**src/rtl/uart_pkg.sv**
```systemverilog
// Shared UART constants and TX state encoding.
// Used by the memory-dump transmitter and the serial loader.
package uart_pkg;

    localparam int BAUD_CNT_W    = 13;
    localparam int DATA_BITS     = 8;
    localparam int LDR_NUM_BYTES = 32;

    typedef enum logic [2:0] {
        S_IDLE,
        S_START,
        S_DATA,
        S_PARITY,
        S_STOP,
        S_DONE
    } tx_state_e;

    function automatic logic even_parity(
        input logic [DATA_BITS-1:0] b
    );
        return ^b;
    endfunction

endpackage

```
**src/rtl/uart_baud_tick.sv**
```systemverilog
// Bit-period counter: counts 0..Baudrate, pulses o_tick on the terminal count.
// i_clear holds it at zero so a frame always starts with a full-length bit.
module uart_baud_tick
    import uart_pkg::*;
#(
    parameter int unsigned Baudrate = 2603
) (
    input  logic i_clk,
    input  logic i_rst,
    input  logic i_clear,
    output logic o_tick
);

    localparam logic [BAUD_CNT_W-1:0] TERM = BAUD_CNT_W'(Baudrate);

    logic [BAUD_CNT_W-1:0] r_cnt;

    assign o_tick = (r_cnt == TERM);

    // Free-running count with wrap on terminal value and synchronous clear.
    always_ff @(posedge i_clk) begin
        if (i_rst || i_clear) begin
            r_cnt <= '0;
        end else if (o_tick) begin
            r_cnt <= '0;
        end else begin
            r_cnt <= r_cnt + 1'b1;
        end
    end

endmodule

```
**src/rtl/uart_mem_tx.sv**
```systemverilog
// UART transmitter that dumps a NUM_BYTES memory image, byte 0 first, LSB first.
// Define UART_TX_PARITY_EN for 8E1 frames (even parity bit before stop).
module uart_mem_tx
    import uart_pkg::*;
#(
    parameter int unsigned Baudrate  = 2603,
    parameter int unsigned NUM_BYTES = 32
) (
    input  logic                   Clk,
    input  logic                   Reset,
    input  logic                   Start,
    input  logic [NUM_BYTES*8-1:0] memory_data,
    output logic                   TX,
    output logic                   Busy,
    output logic                   Done,
    output logic [4:0]             byte_index
);

    localparam logic [4:0] LAST_IDX = 5'(NUM_BYTES - 1);
    localparam logic [2:0] LAST_BIT = 3'(DATA_BITS - 1);

    tx_state_e r_state;
    tx_state_e w_state_nxt;

    logic [NUM_BYTES*8-1:0] r_shadow;
    logic [4:0]             r_byte_idx;
    logic [4:0]             w_idx_nxt;
    logic [2:0]             r_bit_cnt;
    logic [2:0]             w_bit_nxt;
    logic                   w_load;
    logic                   w_tick;
    logic                   w_baud_clr;
    logic                   w_tx;
    logic [DATA_BITS-1:0]   w_cur_byte;
    logic                   w_data_bit;

    assign w_baud_clr = (r_state == S_IDLE);
    assign w_cur_byte = r_shadow[r_byte_idx*DATA_BITS +: DATA_BITS];
    assign w_data_bit = w_cur_byte[r_bit_cnt];

`ifdef UART_TX_PARITY_EN
    logic w_parity;
    assign w_parity = even_parity(w_cur_byte);
`endif

    uart_baud_tick #(
        .Baudrate (Baudrate)
    ) u_baud (
        .i_clk   (Clk),
        .i_rst   (Reset),
        .i_clear (w_baud_clr),
        .o_tick  (w_tick)
    );

    // Next-state, byte/bit sequencing and TX line selection.
    always_comb begin
        w_state_nxt = r_state;
        w_idx_nxt   = r_byte_idx;
        w_bit_nxt   = r_bit_cnt;
        w_load      = 1'b0;
        w_tx        = 1'b1;
        unique case (r_state)
            S_IDLE: begin
                if (Start) begin
                    w_load      = 1'b1;
                    w_idx_nxt   = '0;
                    w_state_nxt = S_START;
                end
            end
            S_START: begin
                w_tx = 1'b0;
                if (w_tick) begin
                    w_bit_nxt   = '0;
                    w_state_nxt = S_DATA;
                end
            end
            S_DATA: begin
                w_tx = w_data_bit;
                if (w_tick) begin
                    if (r_bit_cnt == LAST_BIT) begin
`ifdef UART_TX_PARITY_EN
                        w_state_nxt = S_PARITY;
`else
                        w_state_nxt = S_STOP;
`endif
                    end else begin
                        w_bit_nxt = r_bit_cnt + 1'b1;
                    end
                end
            end
`ifdef UART_TX_PARITY_EN
            S_PARITY: begin
                w_tx = w_parity;
                if (w_tick) begin
                    w_state_nxt = S_STOP;
                end
            end
`endif
            S_STOP: begin
                if (w_tick) begin
                    if (r_byte_idx == LAST_IDX) begin
                        w_state_nxt = S_DONE;
                    end else begin
                        w_idx_nxt   = r_byte_idx + 1'b1;
                        w_state_nxt = S_START;
                    end
                end
            end
            S_DONE: begin
                w_state_nxt = S_IDLE;
            end
            default: begin
                w_state_nxt = S_IDLE;
            end
        endcase
    end

    // State, counters and shadow image; reset aborts any frame in flight.
    always_ff @(posedge Clk) begin
        if (Reset) begin
            r_state    <= S_IDLE;
            r_byte_idx <= '0;
            r_bit_cnt  <= '0;
            r_shadow   <= '0;
        end else begin
            r_state    <= w_state_nxt;
            r_byte_idx <= w_idx_nxt;
            r_bit_cnt  <= w_bit_nxt;
            if (w_load) begin
                r_shadow <= memory_data;
            end
        end
    end

    assign TX         = w_tx;
    assign Busy       = (r_state != S_IDLE);
    assign Done       = (r_state == S_DONE);
    assign byte_index = r_byte_idx;

endmodule

```
**config.mk**
```make
export PLATFORM = asap7
export DESIGN_NAME = uart_mem_tx
export DESIGN_NICKNAME = d
export VERILOG_FILES = /design/src/rtl/uart_pkg.sv /design/src/rtl/uart_baud_tick.sv /design/src/rtl/uart_mem_tx.sv
export SDC_FILE = /design/constraint.sdc
export NUM_CORES = 1
export LEC_CHECK = 0
export ABC_AREA = 0
export BUFFER_PORTS_ARGS = -buffer_cell BUFx2_ASAP7_75t_R
export CAP_MARGIN = 20
export CORE_UTILIZATION = 60
export CORNER = WC
export DETAILED_ROUTE_END_ITERATION = 6
export GPL_ROUTABILITY_DRIVEN = 0
export GPL_TIMING_DRIVEN = 0
export PLACE_DENSITY_LB_ADDON = 0.2
export SYNTH_ARGS = -nofsm -noshare
export SYNTH_HDL_FRONTEND = slang
export SYNTH_SLANG_ARGS = --single-unit
export TNS_END_PERCENT = 1
```
**constraint.sdc**
```tcl
# times in ps, capacitances in fF
create_clock -name Clk -period 1427 [get_ports Clk]
set_clock_uncertainty 20 [all_clocks]
set_input_delay 214.05 -clock Clk [delete_from_list [all_inputs] [get_ports Clk]]
set_output_delay 214.05 -clock Clk [all_outputs]
set_load 2 [all_outputs]
```
Word level (Yosys, flattened, before mapping):

Index checks and enable logic that the tools add are counted.

* logic and storage cells: 53
* output and inout bits: 8
* flip-flop bits (word level): 280
* input bits: 259

* reduce and logical (&&, ||, !) cells: 9
* $add $sub $neg: 3
* mux-type cells: 20
* eq/ne operators: 14
* shift operators: 1
* magnitude comparators: 1

Operators by type and width (number)
* indexed part select 256 x 9 -> 8 bit: 1
* 2-to-1 mux 3 bit: 9
* 2-to-1 mux 5 bit: 3
* adder 13 x 1 -> 13 bit, second input constant: 1
* == test 13 x 12 -> 1 bit, second input constant: 1
* one-hot mux 3 bit (4 select lines): 1
* one-hot mux 5 bit (2 select lines): 1
* == test 3 bit, second input constant: 3
* inequality test 2 bit, second input constant: 4
* AND reduction 4 bit: 2
* inequality test 2 x 1 -> 1 bit, second input constant: 3
* one-hot mux 3 bit (2 select lines): 1
* adder 5 x 1 -> 5 bit, second input constant: 1
* == test 5 bit, second input constant: 1
* AND reduction 5 bit: 1
* < comparator 3 x 4 -> 1 bit, second input constant: 1
* nonzero test 2 bit: 2
* adder 3 x 1 -> 3 bit, second input constant: 1
* binary-select mux 1 bit (select 3 bit): 1
* == test 3 x 1 -> 1 bit, second input constant: 1
* == test 3 x 2 -> 1 bit, second input constant: 1
* zero test 3 bit: 1
* 2-to-1 mux 1 bit: 3
* nonzero test 3 bit: 1
* other kinds (3): 3

Logic depth before layout (Yosys ltp):

Gate-level depths: netlist (run 1).

* depth after elaboration: 4
* depth in mapped cells: 10
* depth with buffers taken out: 8

Cells and area by module:

From an unflattened synthesis (run 1), not the netlist that was laid out.

* cell total of the unflattened synthesis: 1731
* area, all modules: 213.305 µm²

Modules (own cells, without submodules)
* uart_mem_tx: sequential area each 77.857 µm², instances 1, cells an instance 1668, area each 204.718 µm²
* uart_baud_tick: sequential area each 3.791 µm², instances 1, cells an instance 63, area each 8.588 µm²

Least setup slack after synthesis (run 1):

Ideal clock, no wire load.

* path type: flip-flop to output port
* start point: reg r_byte_idx[0], in the netlist byte_index[0]
* end point: out TX
* stages on the path, launching flop included: 10
* arrival: 511.0 ps
* slack: 681.9 ps
* required time: 1193.0 ps
* path buffers: 2
* cells stage by stage: DFFHQNx1 -> BUFx3 -> BUFx2 -> OA211x2 -> OR3x1 -> OA211x2 -> OR3x1 -> AO22x1 -> OA33x2 -> OA31x2

* word-level cells in the longest chain between the ends: 4

Ends and longest elaborated chain
* from (decl): RTL line uart_mem_tx.sv:26 `logic [4:0] r_byte_idx;`
* from (signal assigned): RTL line uart_mem_tx.sv:127 `r_byte_idx <= w_idx_nxt;`
* indexed part select 256 x 9 -> 8 bit: RTL line uart_mem_tx.sv:38 `assign w_cur_byte = r_shadow[r_byte_idx*DATA_BITS +: DATA_BITS];`
* binary-select mux 1 bit (select 3 bit): RTL line uart_mem_tx.sv:39 `assign w_data_bit = w_cur_byte[r_bit_cnt];`
* 2-to-1 mux 1 bit (not written as such): RTL line uart_mem_tx.sv:39
* one-hot mux 1 bit (2 select lines): RTL line uart_mem_tx.sv:62 `unique case (r_state)`
* to (decl): RTL line uart_mem_tx.sv:13 `output logic TX,`

Every way passes these cells. The select of a mux whose other input is x is not followed.

Worst setup path in the final report (run 1):

Same ends and word-level chain as after synthesis.

==> flow_summary.toml, run 1 <==
[status]
status = "finished clean"

[worst_setup_path]
crit_fanout = 10
cp.arrival_ps = 802
crit_path_end_kind = "primary output"
criticalPathCategory = "reg -> out"
cp_data_required_time_ps = 1193
startpoint_type = "flip-flop"

[detailed_routing]
wl_m3_um = 2880
drt_drc_violations_left = 0
drt_iter0_markers = 616
vias_per_cell = 8.03
num_vias = 17800
wl_m4_um = 1060
antenna_left = 0
wl_m2_um = 1960
drtPass1Iterations = 4
routed_wl_um = 6240
detail_route.wl_per_cell_um = 2.82

[clocking]
path_clk_slew_ps = 23
clk_latency_ps = 143
cts_resized = 0
tritoncts = "done"
clockBufferDepth = 3
post_cts.repair.setup_buffers = 0
cts_buffers = 36
cts.sinks = 280
h-tree-depth = 2
cts_hold_buf = 0
cts_root_buf = "BUFx4"

[floorplan]
die_y_um = 20.9
io_pins = 267
coreArea_um2 = 350
die_area_um2 = 435
die_x_um = 20.9
rows = 69
start_util_pct = 60.9

[sta]
final_hold_viol_count = 0
drv_slew = 0
timing.final.crit_share_pct = 72.6
slew_headroom_pct = 51.6
worst_hold_slack_ps = 69.7
fmax_ghz = 0.965
setup_viol = 0
rsz0062_at_grt = "false"
tightestPinTransition_ps = 155
period_minus_slack_ps = 1036
finalSetupTns_ps = 0

[final_layout]
antenna_cells = 0
nets = 2311
areaGrowthSynthToFinish_pct = 15.0
layout-drive-gt1-share_pct = 56.4
n_fill_cell = 1871
seqCellArea_um2 = 81.6
multi_input_area_um2 = 97.9

[power_and_ir_drop]
p_leak_nw = 3030
irDropWorstVdd_mv = 0.650
cellPowerDensity_nw_per_um2 = 2000

[place]
dp_hpwl_um = 4570
portBuffers = 266

[synthesis]
syn_inst = 1748
syn_avg_cell_area_um2 = 0.122
synth_cell_types = 35
synth_nets = 2007
ys_warn_count = 1
ys_seq_elements = 280
synth_area_um2 = 213
ys_seq_area_share_pct = 38.3

[grt]
grtUsageTotal_pct = 16.8
grt_pass1_wl_um = 8920
grt_pass1_vias = 16000
grt_start_max_net_pins = 12
gr-total-overflow = 0

[job]
cap_violations = 0

[worst_hold_path]
hold_path_class = "in -> reg"
[logic make-up (layout without fill, tap and decap cells)]
kind of cell,after synthesis,in the layout,share of synthesized area [%]
buffers and inverters,502,829,15.8
AND/OR/NAND/NOR,501,501,20.7
flip-flops,280,280,38.3
XOR/XNOR,4,4,0.308
AO/OA/AOI/OAI,461,461,24.9
[report_power, final]
part,total [mW],switching (mW),internal (mW)
logic,0.121,0.0522,0.0671
clock network,0.151,0.0664,0.0846
registers,0.218,0.0114,0.206
total,0.490,0.130,0.357
[metal layers]
| layer | vias to the layer above | global-route usage [%] | part of all wire (%) |
|---|---|---|---|
| M1 | 6418 | - | - |
| M2 | 9325 | 37.7 | 31 |
| M3 | 1735 | 33.4 | 46 |
| M4 | 295 | 6.03 | 17 |
| M5 | 4 | 5.32 | 5.3 |
| M6 | 0 | 0 | 0.016 |
| M7 | - | 0 | 0 |
[sequential cells by signal, summed over array words and instances (netlist names)]
signal / flops
r_state: 3
r_shadow: 256
byte_index: 5
r_bit_cnt: 3
u_baud.r_cnt: 13
[synth_stat cells]
| cell type | n | area [um2] |
|---|---|---|
| OA211x2 | 338 | 39.4 |
| OR3x1 | 109 | 9.54 |
| AND2x4 | 1 | 0.146 |
| OA31x2 | 1 | 0.219 |
| OR5x1 | 3 | 0.350 |
| XNOR2x1 | 1 | 0.175 |
| BUFx3 | 7 | 0.612 |
| AND5x1 | 3 | 0.350 |
| OA21x2 | 11 | 1.12 |
| OAI21x1 | 4 | 0.467 |
| AOI22x1 | 6 | 0.875 |
| NAND2x1 | 273 | 23.9 |
| NOR2x1 | 9 | 0.787 |
| INVx1 | 101 | 4.42 |
| XOR2x2 | 2 | 0.321 |
| AO21x1 | 64 | 5.60 |
| OR4x2 | 1 | 0.117 |
| AND4x1 | 3 | 0.306 |
| DFFHQNx1 | 280 | 81.6 |
| XNOR2x2 | 1 | 0.160 |
| AO32x1 | 2 | 0.233 |
| OA33x2 | 13 | 1.90 |
| OR2x2 | 9 | 0.787 |
| AND2x2 | 62 | 5.42 |
| AO22x1 | 6 | 0.787 |
| INVx2 | 1 | 0.0583 |
| BUFx2 | 393 | 28.6 |
| AND3x1 | 24 | 2.10 |
| NOR3x1 | 1 | 0.160 |
| OAI22x1 | 1 | 0.146 |
| AO221x1 | 6 | 0.875 |
| AOI21x1 | 3 | 0.350 |
| OR4x1 | 3 | 0.306 |
| AO222x2 | 4 | 0.700 |
| AOI211x1 | 2 | 0.350 |
[cells in the final DEF (no fill, tap or decap), drive strengths merged]
cell    count
BUF       725
OA211     338
DFFHQN    280
NAND2     273
OR3       109
INV       104
AO21       64
AND2       63
AND3       24
OA33       13
OA21       11
NOR2        9
OR2         9
AOI22       6
AO221       6
AO22        6
AO222       4
OAI21       4
OR4         4
OR5         3
AND5        3
AND4        3
AOI21       3
AOI211      2
AO32        2
XOR2        2
XNOR2       2
OAI22       1
OA31        1
NOR3        1
[area by class of cell]
cell class                 instances  share of cell area (%)
tap                              138                    1.64
clock inverter                     2                  0.0594
sequential                       280                    33.3
buffer                           400                    11.9
clock buffer                      59                    3.45
multi-input combinational        966                    39.9
inverter                         102                    1.82
timing repair buffer             266                    7.90
[path summary, 6_finish.rpt]
| kind | endpoint | cells after the start | slack [ps] | startpoint |
|---|---|---|---|---|
| min reg2reg | u_baud.r_cnt[10] | 2 | 84 | u_baud.r_cnt[10] |
| max reg2reg | byte_index[3] | 8 | 841 | u_baud.r_cnt[4] |
| max | TX | 11 | 391 | byte_index[0] |
| min | r_state[2] | 2 | 70 | Reset |
[critical path, cell delays in order (launching register included)]
cell and delay, ps:
DFFHQNx1 97, BUFx3 55, BUFx2 72, BUFx2 85
AND2x2 45, AO21x1 27, AOI211x1 37, OR3x1 52
AO22x1 41, OA33x2 57, OA31x2 43, BUFx2 37
[metrics by stage]
step | setup slack (ps) | cells | cell area, um2 | total power, mW | util, %
final | 391 | 2213 | 245 | 0.490 | 70.1
after global routing | 376 | 2213 | 245 | 0.501 | 70.1
after CTS | 401 | 2213 | 245 | 0.487 | 70.1
after detailed placement | 556 | 2152 | 237 | 0.342 | 67.6
after global placement | 554 | 2152 | 237 | 0.341 | 67.6
after floorplan | 682 | 1748 | 213 | 0.316 | -
Power figures use the tool's default switching activity.
==> run 2: changes to the inputs <==
--- a/config.mk
+++ b/config.mk
@@ -8,7 +8,7 @@
 export ABC_AREA = 0
 export BUFFER_PORTS_ARGS = -buffer_cell BUFx2_ASAP7_75t_R
 export CAP_MARGIN = 20
-export CORE_UTILIZATION = 60
+export CORE_UTILIZATION = 58
 export CORNER = WC
 export DETAILED_ROUTE_END_ITERATION = 6
 export GPL_ROUTABILITY_DRIVEN = 0
==> constraint.sdc (replaced) <==
# times in ps, capacitances in fF
create_clock -name Clk -period 1040 [get_ports Clk]
set_clock_uncertainty 20 [all_clocks]
set_input_delay 156 -clock Clk [delete_from_list [all_inputs] [get_ports Clk]]
set_output_delay 156 -clock Clk [all_outputs]
set_load 2 [all_outputs]
==> run 2 against run 1 <==
  * Sequential cell count unchanged
  * Worst setup slack got worse by 330 ps
  * Largest power group unchanged
  * Critical path depth unchanged
  * Worst hold slack got worse by 35 ps
  * Clock-buffer cell count increased by 2
  * Via count about the same
  * Die area increased by 3.1%
  * Largest cell class unchanged
  * Utilization decreased by 1.9 points
  * Clock power increased by 46%
  * First-iteration DRC count decreased by 26%
==> flow_summary.toml, run 2 (same netlist as run 1, synthesis figures left out) <==
[power_and_ir_drop]
internal_power_mw = 0.502
pwr-share-clk_pct = 32.3
pwr-share-comb_pct = 24.2
power_frac_seq_pct = 43.6
p_sw_mw = 0.180
cellPowerDensity_nw_per_um2 = 2780
swShare_pct = 26.3
irDropWorstVdd_mv = 1.03
p_leak_nw = 3040

[grt]
grt.busiest_layer = "M2"
grt_pass1_vias = 15800
grt_pass1_wl_um = 9020
use_m3_pct = 32.5
gr-total-overflow = 0
grtUsageTotal_pct = 16.4
use_m2_pct = 37.0
grt_start_max_net_pins = 12
m4_usage_pct = 5.61

[detailed_routing]
drt_drc_violations_left = 0
num_vias = 17800
routed_wl_um = 6270
drtPass1Iterations = 4
vias_per_cell = 8.02
drt_iter0_markers = 456
detail_route.wl_per_cell_um = 2.83
antenna_left = 0

[clocking]
cts.sinks = 280
cts_hold_buf = 0
h-tree-depth = 2
clockBufferDepth = 3
tritoncts = "done"
path_clk_slew_ps = 24
post_cts.repair.setup_buffers = 0
cts_root_buf = "BUFx4"
cts_buffers = 37
clk_latency_ps = 148
cts_resized = 0

[worst_hold_path]
hold_path_class = "in -> reg"

[worst_setup_path]
crit_path_end_kind = "primary output"
r2r_slack_ps = 456
criticalPathCategory = "reg -> out"
startpoint_type = "flip-flop"
crit_fanout = 10
cp_data_required_time_ps = 864
cp.arrival_ps = 805

[final_layout]
largest_reg_flops = 256
final_common_cell = "BUFx2"
top_register = "r_shadow"
design_area_um2 = 246
layout-drive-gt1-share_pct = 56.5
nets = 2313
layout_common_cells = "670 x BUFx2, 338 x OA211x2, 280 x DFFHQNx1"
antenna_cells = 0
final_util_pct = 68.2
areaGrowthSynthToFinish_pct = 15.5

[place]
place_area_um2 = 237
portBuffers = 266
dp_hpwl_um = 4620

[floorplan]
io_pins = 267
rows = 70
die_x_um = 21.2
start_util_pct = 59.0
die_y_um = 21.2
die_area_um2 = 449
coreArea_um2 = 361

[sta]
tightestPinTransition_ps = 158
timing.final.crit_share_pct = 94.3
setup_viol = 0
period_minus_slack_ps = 981
worst_hold_slack_ps = 34.4
slew_headroom_pct = 50.7
fmax_ghz = 1.02
drv_slew = 0
final_hold_viol_count = 0
finalSetupTns_ps = 0
rsz0062_at_grt = "false"

[job]
cap_violations = 0

[status]
status = "finished clean"
## run 2: cell types whose count changed in the layout (fill, tap and decap cells not counted)
cell          before  now
BUFx2            668  670
BUFx8             32   34
BUFx10             2    6
INVx3              2    1
CKINVDCx5p33       0    1
BUFx4f            11    6
## run 2: cell type report
class	count	area, um2
buffer	400	29.3
tap	140	4.08
multi-input combinational	966	97.9
sequential	280	81.6
inverter	102	4.48
clock buffer	61	9.11
fill	2004	115
clock inverter	2	0.394
timing repair buffer	267	19.5
## run 2: worst paths after layout
path,from,to,cells past startpoint
worst min register to register,u_baud.r_cnt[7],u_baud.r_cnt[7],2
worst min-delay path,Reset,r_state[2],3
worst max-delay path,byte_index[0],TX,11
worst max register to register,u_baud.r_cnt[6],byte_index[3],8
## run 2: power by group through the flow
stage,Combinational (mW),Clock [mW],Sequential (mW)
2_1_floorplan,0.129,0,0.303
3_3_place_gp,0.161,0,0.306
3_5_place_dp,0.162,0,0.306
4_1_cts,0.163,0.220,0.298
5_1_grt,0.171,0.229,0.299
6_report,0.166,0.221,0.298
## run 2: metal layers
layer  part of all wire [%]  wire [um]
M2                       32       2030
M3                       46       2910
M4                       16       1030
M5                      4.7        294
M6                    0.032          2
M7                        0          0
## run 2: through the flow
stage | worst slack (ps) | power, mW | std cells
CTS | 67.9 | 0.681 | 2217
global placement | 232 | 0.467 | 2154
finish | 59.1 | 0.685 | 2218
floorplan | 353 | 0.432 | 1748
detailed placement | 231 | 0.468 | 2154
global route | 44.6 | 0.700 | 2218
## run 2: worst max-delay path: stages, from the launching register on
cell and delay [ps]:
DFFHQNx1 96, BUFx3 54, BUFx2 72, BUFx2 87
AND2x2 45, AO21x1 26, AOI211x1 36, OR3x1 53
AO22x1 40, OA33x2 56, OA31x2 43, BUFx2 38
==> run 3: changes to the inputs <==
--- a/config.mk
+++ b/config.mk
@@ -7,8 +7,7 @@
 export LEC_CHECK = 0
 export ABC_AREA = 0
 export BUFFER_PORTS_ARGS = -buffer_cell BUFx2_ASAP7_75t_R
-export CAP_MARGIN = 20
-export CORE_UTILIZATION = 58
+export CORE_UTILIZATION = 40
 export CORNER = WC
 export DETAILED_ROUTE_END_ITERATION = 6
 export GPL_ROUTABILITY_DRIVEN = 0
==> run 3 against run 2 <==
  * Register-to-register slack about the same
  * Maximum frequency increased by 2.4%
  * Non-clock buffer count decreased by 1
  * First-iteration DRC count increased by 23%
  * Sequential power about the same
  * Sequential share of layout area increased by 0.13 points
  * Wire length increased by 10%
  * Worst setup slack improved by 23 ps
  * Cell area decreased by 0.40%
  * Combinational power about the same
  * Worst hold slack got worse by 4.4 ps
==> flow_summary.toml, run 3 (same netlist as run 1, synthesis figures left out) <==
[worst_hold_path]
hold_path_class = "in -> reg"

[status]
status = "finished clean"

[detailed_routing]
num_vias = 17400
antenna_left = 0
vias_per_cell = 7.83
drt_iter0_markers = 562
routed_wl_um = 6910
wl_m2_um = 2700
wl_m3_um = 3130
wl_m4_um = 849
drtPass1Iterations = 4
drt_drc_violations_left = 0
detail_route.wl_per_cell_um = 3.12

[grt]
grt_start_max_net_pins = 23
grt_pass1_wl_um = 9650
grt_pass1_vias = 15500
grtUsageTotal_pct = 12.7
gr-total-overflow = 0

[clocking]
cts.sinks = 280
cts_root_buf = "BUFx8"
cts_hold_buf = 0
post_cts.repair.setup_buffers = 0
h-tree-depth = 1
tritoncts = "done"
cts_resized = 0
path_clk_slew_ps = 24
clk_latency_ps = 128
clockBufferDepth = 3
cts_buffers = 18

[floorplan]
start_util_pct = 40.3
die_area_um2 = 630
coreArea_um2 = 529
io_pins = 267
die_x_um = 25.1
die_y_um = 25.1
rows = 85

[sta]
drv_slew = 0
setup_viol = 0
slew_headroom_pct = 51.4
rsz0062_at_grt = "false"
timing.final.crit_share_pct = 92.1
fmax_ghz = 1.04
period_minus_slack_ps = 958
fin_ws_ps = 82.0
final_hold_viol_count = 0
finalSetupTns_ps = 0
worst_hold_slack_ps = 30.0
tightestPinTransition_ps = 155

[job]
cap_violations = 0

[final_layout]
design_area_um2 = 245
antenna_cells = 0
nets = 2293
final_util_pct = 46.4
final_cells = 2216
layout_common_cells = "661 x BUFx2, 338 x OA211x2, 280 x DFFHQNx1"
areaGrowthSynthToFinish_pct = 15.0
final_common_cell = "BUFx2"
layout-drive-gt1-share_pct = 55.8
largest_reg_flops = 256
top_register = "r_shadow"

[place]
portBuffers = 266
pre_cts_slack_ps = 222
place_area_um2 = 238
dpl.cell_count = 2184
dp_hpwl_um = 5190

[worst_setup_path]
crit_family = "buffers and inverters"
crit_top_cell = "BUFx2"
slowest_delay_ps = 97
startpoint_type = "flip-flop"
cp_data_required_time_ps = 864
path_buf_inv = 4
criticalPathCategory = "reg -> out"
r2r_slack_ps = 455
crit_slowest_cell = "DFFHQNx1"
cp.arrival_ps = 782
crit_path_end_kind = "primary output"
crit_chain = "BUFx3 > BUFx2 > BUFx2 > AND2x2 > AO21x1 > AOI211x1 > OR3x1 > AO22x1 > OA33x2 > OA31x2 > BUFx2"
crit_fanout = 10

[power_and_ir_drop]
cellPowerDensity_nw_per_um2 = 2740
total_power_mw = 0.673
irDropWorstVdd_mv = 1.09
p_leak_nw = 3030
==> run 3: cell count changes in the layout (fill, tap and decap cells not counted) <==
cell / previous run / this run
CKINVDCx5p33: 1 / 0
BUFx24: 0 / 1
BUFx10: 6 / 2
BUFx2: 670 / 661
BUFx4: 5 / 0
INVx3: 1 / 2
BUFx8: 34 / 3
BUFx4f: 6 / 5
CKINVDCx10: 0 / 1
BUFx16f: 0 / 16
==> run 3: area by class of cell <==
class,count,area (um2)
timing repair buffer,266,19.4
inverter,102,4.48
sequential,280,81.6
clock inverter,3,0.496
clock buffer,29,7.23
tap,170,4.96
multi-input combinational,966,97.9
buffer,400,29.3
fill,2893,284
==> run 3: final timing paths <==
kind / to / depth (start not counted) / startpoint
worst max-delay path: TX / 11 / byte_index[0]
worst min-delay path: r_state[2] / 2 / Reset
worst max register to register: byte_index[3] / 8 / u_baud.r_cnt[6]
worst min register to register: u_baud.r_cnt[5] / 2 / u_baud.r_cnt[5]
==> run 3: worst reg2reg max path, stage by stage (launching register included) <==
cell and delay, ps:
DFFHQNx1 99, NAND2x1 22, OR5x1 75, OR5x1 95
OA21x2 57, OR3x1 53, OR4x2 83, XNOR2x1 25
AND2x4 32
==> run 3: layer usage <==
metal | vias to the layer above | track usage (%) | part of all wire [%]
M1 | 6371 | - | -
M2 | 9429 | 30.4 | 39
M3 | 1341 | 24.3 | 45
M4 | 210 | 4.48 | 12
M5 | 0 | 2.73 | 3.4
M6 | 0 | 0 | 0
M7 | - | 0 | 0
==> run 3: power breakdown <==
group | internal [mW] | total [mW] | switching [mW]
Combinational | 0.0921 | 0.167 | 0.0732
Sequential | 0.282 | 0.299 | 0.0156
Clock | 0.114 | 0.207 | 0.0928
Total | 0.488 | 0.673 | 0.182
